$ cat src/rtl/interp_fir_mac.sv
// Time-multiplexed interpolation FIR: one shared MAC walks all taps per accepted
// sample strobe, then rounds and saturates the 2s34 sum back to 1s17.
module interp_fir_mac #(
  parameter int unsigned N_TAPS = 17
) (
  input  logic               clk,
  input  logic               reset,
  input  logic               sam_clk,
  input  logic signed [17:0] x_in,
  input  logic               coef_we,
  input  logic [4:0]         coef_addr,
  input  logic signed [17:0] coef_data,
  output logic signed [17:0] y,
  output logic               y_valid,
  output logic               busy,
  output logic               overrun
);

  localparam logic [1:0] IDLE  = 2'd0;
  localparam logic [1:0] MAC   = 2'd1;
  localparam logic [1:0] ROUND = 2'd2;

  localparam int unsigned CENTER = (N_TAPS - 1) / 2;
  localparam logic [4:0]  LAST   = 5'(N_TAPS - 1);

  logic [1:0]         state;
  logic [4:0]         k;
  logic signed [40:0] acc;
  logic signed [17:0] d [N_TAPS];
  logic signed [17:0] h [N_TAPS];

  logic signed [35:0] prod;
  logic signed [40:0] acc_rnd;
  logic signed [23:0] acc_sh;
  logic signed [17:0] y_sat;
  logic               accept;
  logic               coef_wr;

  always_comb begin
    busy    = (state != IDLE);
    accept  = sam_clk && (state == IDLE);
    coef_wr = coef_we && (state == IDLE) && (32'(coef_addr) < N_TAPS);
  end

  always_comb begin
    prod    = d[k] * h[k];
    acc_rnd = acc + 41'sd65536;
    acc_sh  = acc_rnd[40:17];
    if (acc_sh > 24'sh01FFFF)
      y_sat = 18'sh1FFFF;
    else if (acc_sh < 24'shFE0000)
      y_sat = 18'sh20000;
    else
      y_sat = acc_sh[17:0];
  end

  // Delay line only moves on an accepted strobe; dropped strobes leave it intact.
  always_ff @(posedge clk or posedge reset) begin
    if (reset) begin
      for (int unsigned i = 0; i < N_TAPS; i++)
        d[i] <= '0;
    end else if (accept) begin
      for (int unsigned i = N_TAPS - 1; i > 0; i--)
        d[i] <= d[i-1];
      d[0] <= x_in;
    end
  end

  always_ff @(posedge clk or posedge reset) begin
    if (reset) begin
      for (int unsigned i = 0; i < N_TAPS; i++)
        h[i] <= (i == CENTER) ? 18'sh1FFFF : '0;
    end else if (coef_wr) begin
      h[coef_addr] <= coef_data;
    end
  end

  always_ff @(posedge clk or posedge reset) begin
    if (reset) begin
      state   <= IDLE;
      k       <= '0;
      acc     <= '0;
      y       <= '0;
      y_valid <= 1'b0;
      overrun <= 1'b0;
    end else begin
      y_valid <= 1'b0;
      if (sam_clk && state != IDLE)
        overrun <= 1'b1;
      case (state)
        IDLE: begin
          if (sam_clk) begin
            acc   <= '0;
            k     <= '0;
            state <= MAC;
          end
        end
        MAC: begin
          acc <= acc + 41'(prod);
          if (k == LAST)
            state <= ROUND;
          else
            k <= k + 5'd1;
        end
        ROUND: begin
          y       <= y_sat;
          y_valid <= 1'b1;
          state   <= IDLE;
        end
        default: state <= IDLE;
      endcase
    end
  end

endmodule

$ cat config.mk
export PLATFORM = asap7
export DESIGN_NAME = interp_fir_mac
export DESIGN_NICKNAME = d
export VERILOG_FILES = /design/src/rtl/interp_fir_mac.sv
export SDC_FILE = /design/constraint.sdc
export NUM_CORES = 2
export LEC_CHECK = 0
export BUFFER_PORTS_ARGS = -buffer_cell BUFx4_ASAP7_75t_R
export CAP_MARGIN = 25
export CORE_MARGIN = 0.75
export CORE_UTILIZATION = 40
export CORNER = WC
export CTS_CLUSTER_DIAMETER = 20
export DETAILED_ROUTE_END_ITERATION = 10
export PLACE_DENSITY = 0.68
export SLEW_MARGIN = 20
export SYNTH_ARGS = -nofsm -noshare
export SYNTH_HDL_FRONTEND = slang
export SYNTH_SLANG_ARGS = --single-unit
$ cat constraint.sdc
# times in ps, capacitances in fF
create_clock -name clk -period 16530 [get_ports clk]
set_input_delay 4132.5 -clock clk [delete_from_list [all_inputs] [get_ports clk]]
set_output_delay 4132.5 -clock clk [all_outputs]
set_load 3 [all_outputs]
# Yosys cells after proc, flatten, opt, wreduce, memory -nomap -nowiden
# Cells that the tools add are included.
# word_totals
reg_bits,680
input_bits,45
output_inout_bits,21
word_cells,89
# classes
n_addsub,3
mul,1
order_cmp,6
eq_ne,6
muxes,20
bitwise_logic,2
n_reduce_logical,11
# ops
cell,n
$bwmux 306,1
$bmux 18 s5,2
$mux 18,7
$demux 18 s5,1
$pmux 41 s2,1
$add 41x18->41 const B,1
$add 41x36->41,1
$mux 41,1
$mul 18x18->36,1
$gt 24x18->1 const B,1
$lt 24x18->1 const B,1
$ge 6x6->1 const B,2
$not 5->6,2
$mux 5,2
$pmux 5 s2,1
$lt 6x1->1 const B,1
$ne 2x2->1 const B,3
$add 5x1->5 const B,1
$eq 5x5->1 const B,1
$logic_and 1x1->1,5
$lt 5x5->1 const B,1
$mux 2,2
$pmux 2 s2,1
$reduce_and 2->1,2
other kinds (6),7

# Logic depth before layout (Yosys ltp)
# depth
word_depth,7
ltp_mapped,44
mapped_depth_nobuf,31

# Worst setup path before layout
# Ideal clock, no wire load.
# synth_timing
kind,input to register
start,in coef_we
end,reg h[279] (netlist name)
setup_ps,34.2
arrival_time_ps,4451.5
required_time_ps,16495.8
setup_slack_ps,12044.4
path_stages,7
path_buffers,2
path_cell_list,NAND2x1 > OR4x1 > OR4x1 > BUFx2 > BUFx2 > NAND2x1 > OA21x2
# synth_between
elab_chain_len,2
# synth_lines
element,line,source
from (decl),10,"input logic coef_we,"
$logic_and 1x1->1 (2 in a row),42,coef_wr = coef_we && (state == IDLE) && (32'(coef_addr) < N_TAPS);
"to (signal, indexed assignment)",72,h[i] <= (i == CENTER) ? 18'sh1FFFF : '0;
"to (signal, indexed assignment)",74,h[coef_addr] <= coef_data;
to (decl),30,logic signed [17:0] h [N_TAPS];
# No other way between the ends.
# A chain may end at the register's enable or synchronous reset.

==> impl_metrics.ini <==
[outcome]
status = complete, no violations

[clock_network]
clkLatencyLatePin_ps = 155
cts_max_path_buffers = 3
cts_hold_buf = 0
tritoncts_num_sinks = 680
cts_tree = done
cts_root_buf = BUFx8
numCtsBuffers = 43
cts_resized = 0
clkTransAtPathRegs_ps = 23
cts_max_level = 2
cts_setup_buffers = 0

[floorplan]
die_x_um = 43.7
die_h_um = 43.7
coreArea_um2 = 1780
start_util_pct = 40.1
row_count = 156
dieArea_um2 = 1910
io_pins = 66

[final_layout]
area_delta_synth_final_pct = 7.72
layout_common_cells = NAND2x1 (911), INVx1 (687), DFFASRHQNx1 (680), TIEHIx1 (680), OA21x2 (613)
nNetsFinal = 6205
drive_above_1_share_pct = 32.5
final_common_cell = NAND2x1
diodes = 0

[route]
ant_nets = 0
wirelength_m2_um = 5530
drt_wl_total_um = 14000
wl_m3_um = 6920
wl_per_cell_um = 2.24
vias = 46086
remaining_drc_errors = 0
dr_wl_m4_um = 1380
drt_iter0_drc = 1323
drtPass1Iterations = 4
routed_via_density = 7.38

[sta]
finalHoldViolations = 0
relSlewSlack_pct = 21.3
finalSetupViolCount = 0
fin_crit_sh_pct = 28.3
rsz0062_at_grt = false
clock_skew_ps = 22.6
maxSlewViolCount = 0
period_needed_ps = 4680
worst_pin_slew_ps = 252
timing.fmax_mhz = 214
setup-tns-final_ps = 0

[synth]
yosysTopAreaCell = DFFASRHQNx1
synthCells = 5280
syn_area_per_cell_um2 = 0.135
yosys_warnings = 1
yosys.area.top_type_share_pct = 36.2
synth_cell_type_count = 48
synth_ff_type = DFFASRHQNx1
async_reset_ff_share_pct = 100
synth_area_um2 = 712
ys_seq_elements = 680
seq_area_frac_synth_pct = 36.2
synth_area_leaders = DFFASRHQNx1 (36%), NAND2x1 (11%), FAx1 (9.6%), OA21x2 (8.8%), AND2x2 (4.8%)

[global_routing]
grt_start_max_net_pins = 97
grt_pass1_wl_um = 22200
grt-ovfl-total = 0
grt_pass1_vias = 41099
grt_usage_pct = 8.81

[setup_path]
r2r-end = acc[34]
critical-path-top-delay-family = buffers and inverters
slowest_delay_ps = 144
worstSetupEndpoint = d[194]
crit_type = input port to async pin
setup.worst_path.start = reset
rrSetupSlack_ps = 14016
arrival_ps = 4842
crit_path_cell_trace = BUFx4, INVx4, BUFx6f, BUFx24, BUFx5, BUFx16f, BUFx16f, BUFx3, BUFx3
ff2ff_path_depth = 32
slowest_stage = BUFx3
crit_path_max_fanout = 53
cp.buffers_inverters = 9
worstSetupEndpointType = async pin
crit_cells = 9
reg2reg_from = k[1]
cp-start-kind = input port
worstPathRequired_ps = 16692

[min_path]
holdCritPathClass = register to register

[placement]
port-buffer-count = 65
place.gp.congestion = 0.568
dp_hpwl_um = 9490

[flow_run]
max_cap_viol_count = 0
==> Yosys cell counts, drive strengths merged (2+ instances only) <==
library cell,n
AO22,7
NOR2,54
AND5,2
XOR2,62
OAI22,34
OAI21,70
AND3,59
AND2,392
AO221,7
AO222,9
AOI22,8
DFFASRHQN,680
NAND2,913
XNOR2,160
OA211,266
AO21,161
OA22,12
AOI21,107
AOI211,4
MAJ,36
OA21,613
OA31,4
OR3,121
INV,693
BUF,370
OR5,4
FA,336
AND4,6
AO211,3
OR4,13
AO32,5
AOI221,2
OR2,62
==> routing by layer <==
| layer | vias up | track usage, % | share of wire, % |
|---|---|---|---|
| M7 | - | 0 | 0 |
| M6 | 0 | 0 | 0 |
| M5 | 0 | 0.913 | 1.3 |
| M4 | 126 | 1.43 | 9.8 |
| M3 | 2388 | 17.8 | 49 |
| M2 | 27041 | 23.0 | 39 |
| M1 | 16531 | - | - |
==> worst min-delay path by stage <==
| stage | startpoint | endpoint | depth (start not counted) |
|---|---|---|---|
| finish | d[2] | d[2] | 1 |
| detailed placement | d[1] | d[1] | 1 |
| CTS | d[2] | d[2] | 1 |
| global route | d[2] | d[2] | 1 |
| floorplan | d[0] | d[0] | 1 |
| global placement | d[2] | d[2] | 1 |
==> sequential cells by signal, summed over array words and instances (netlist names) <==
name / flops
acc: 41
d: 306
h: 306
k: 5
overrun: 1
state: 2
y: 18
y_valid: 1
==> layout make-up <==
cell class	instances	area, µm²
sequential	680	258
clock inverter	18	3.21
multi-input combinational	3536	396
fill	8672	1010
clock buffer	60	15.6
timing repair buffer	190	23.0
tap	391	11.4
inverter	693	30.5
tie	680	29.7
==> worst register-to-register path, delay by kind of cell (launching register included) <==
family,cells,stage delay [ps]
AO/OA/AOI/OAI,10,462
XOR/XNOR,5,335
adder cells (fa/ha/maj),4,518
buffers and inverters,5,638
flip-flops,1,170
AND/OR/NAND/NOR,8,344
==> kinds of logic after synthesis <==
kind of cell    synth area share, %
other cells                 0.00615
xor+xnor                       5.01
compound gates                 20.2
fa+ha+maj                      10.3
buf+inv                        8.20
simple gates                   20.1
flops                          36.2
==> stage by stage <==
step	instance area, µm²	setup WS (ps)	util, %	instances	hold slack, ps
detailed placement	740	11643	41.7	6142	84.0
global route	767	11826	43.2	6248	87.8
global placement	740	11648	41.7	6140	83.2
CTS	759	11803	42.7	6220	85.1
floorplan	741	8242	-	5959	79.8
finish	767	11850	43.2	6248	85.0
Power is left out: the tool's default activity adds up to more than one toggle a clock period on the data nets, which glitch-free logic cannot reach.
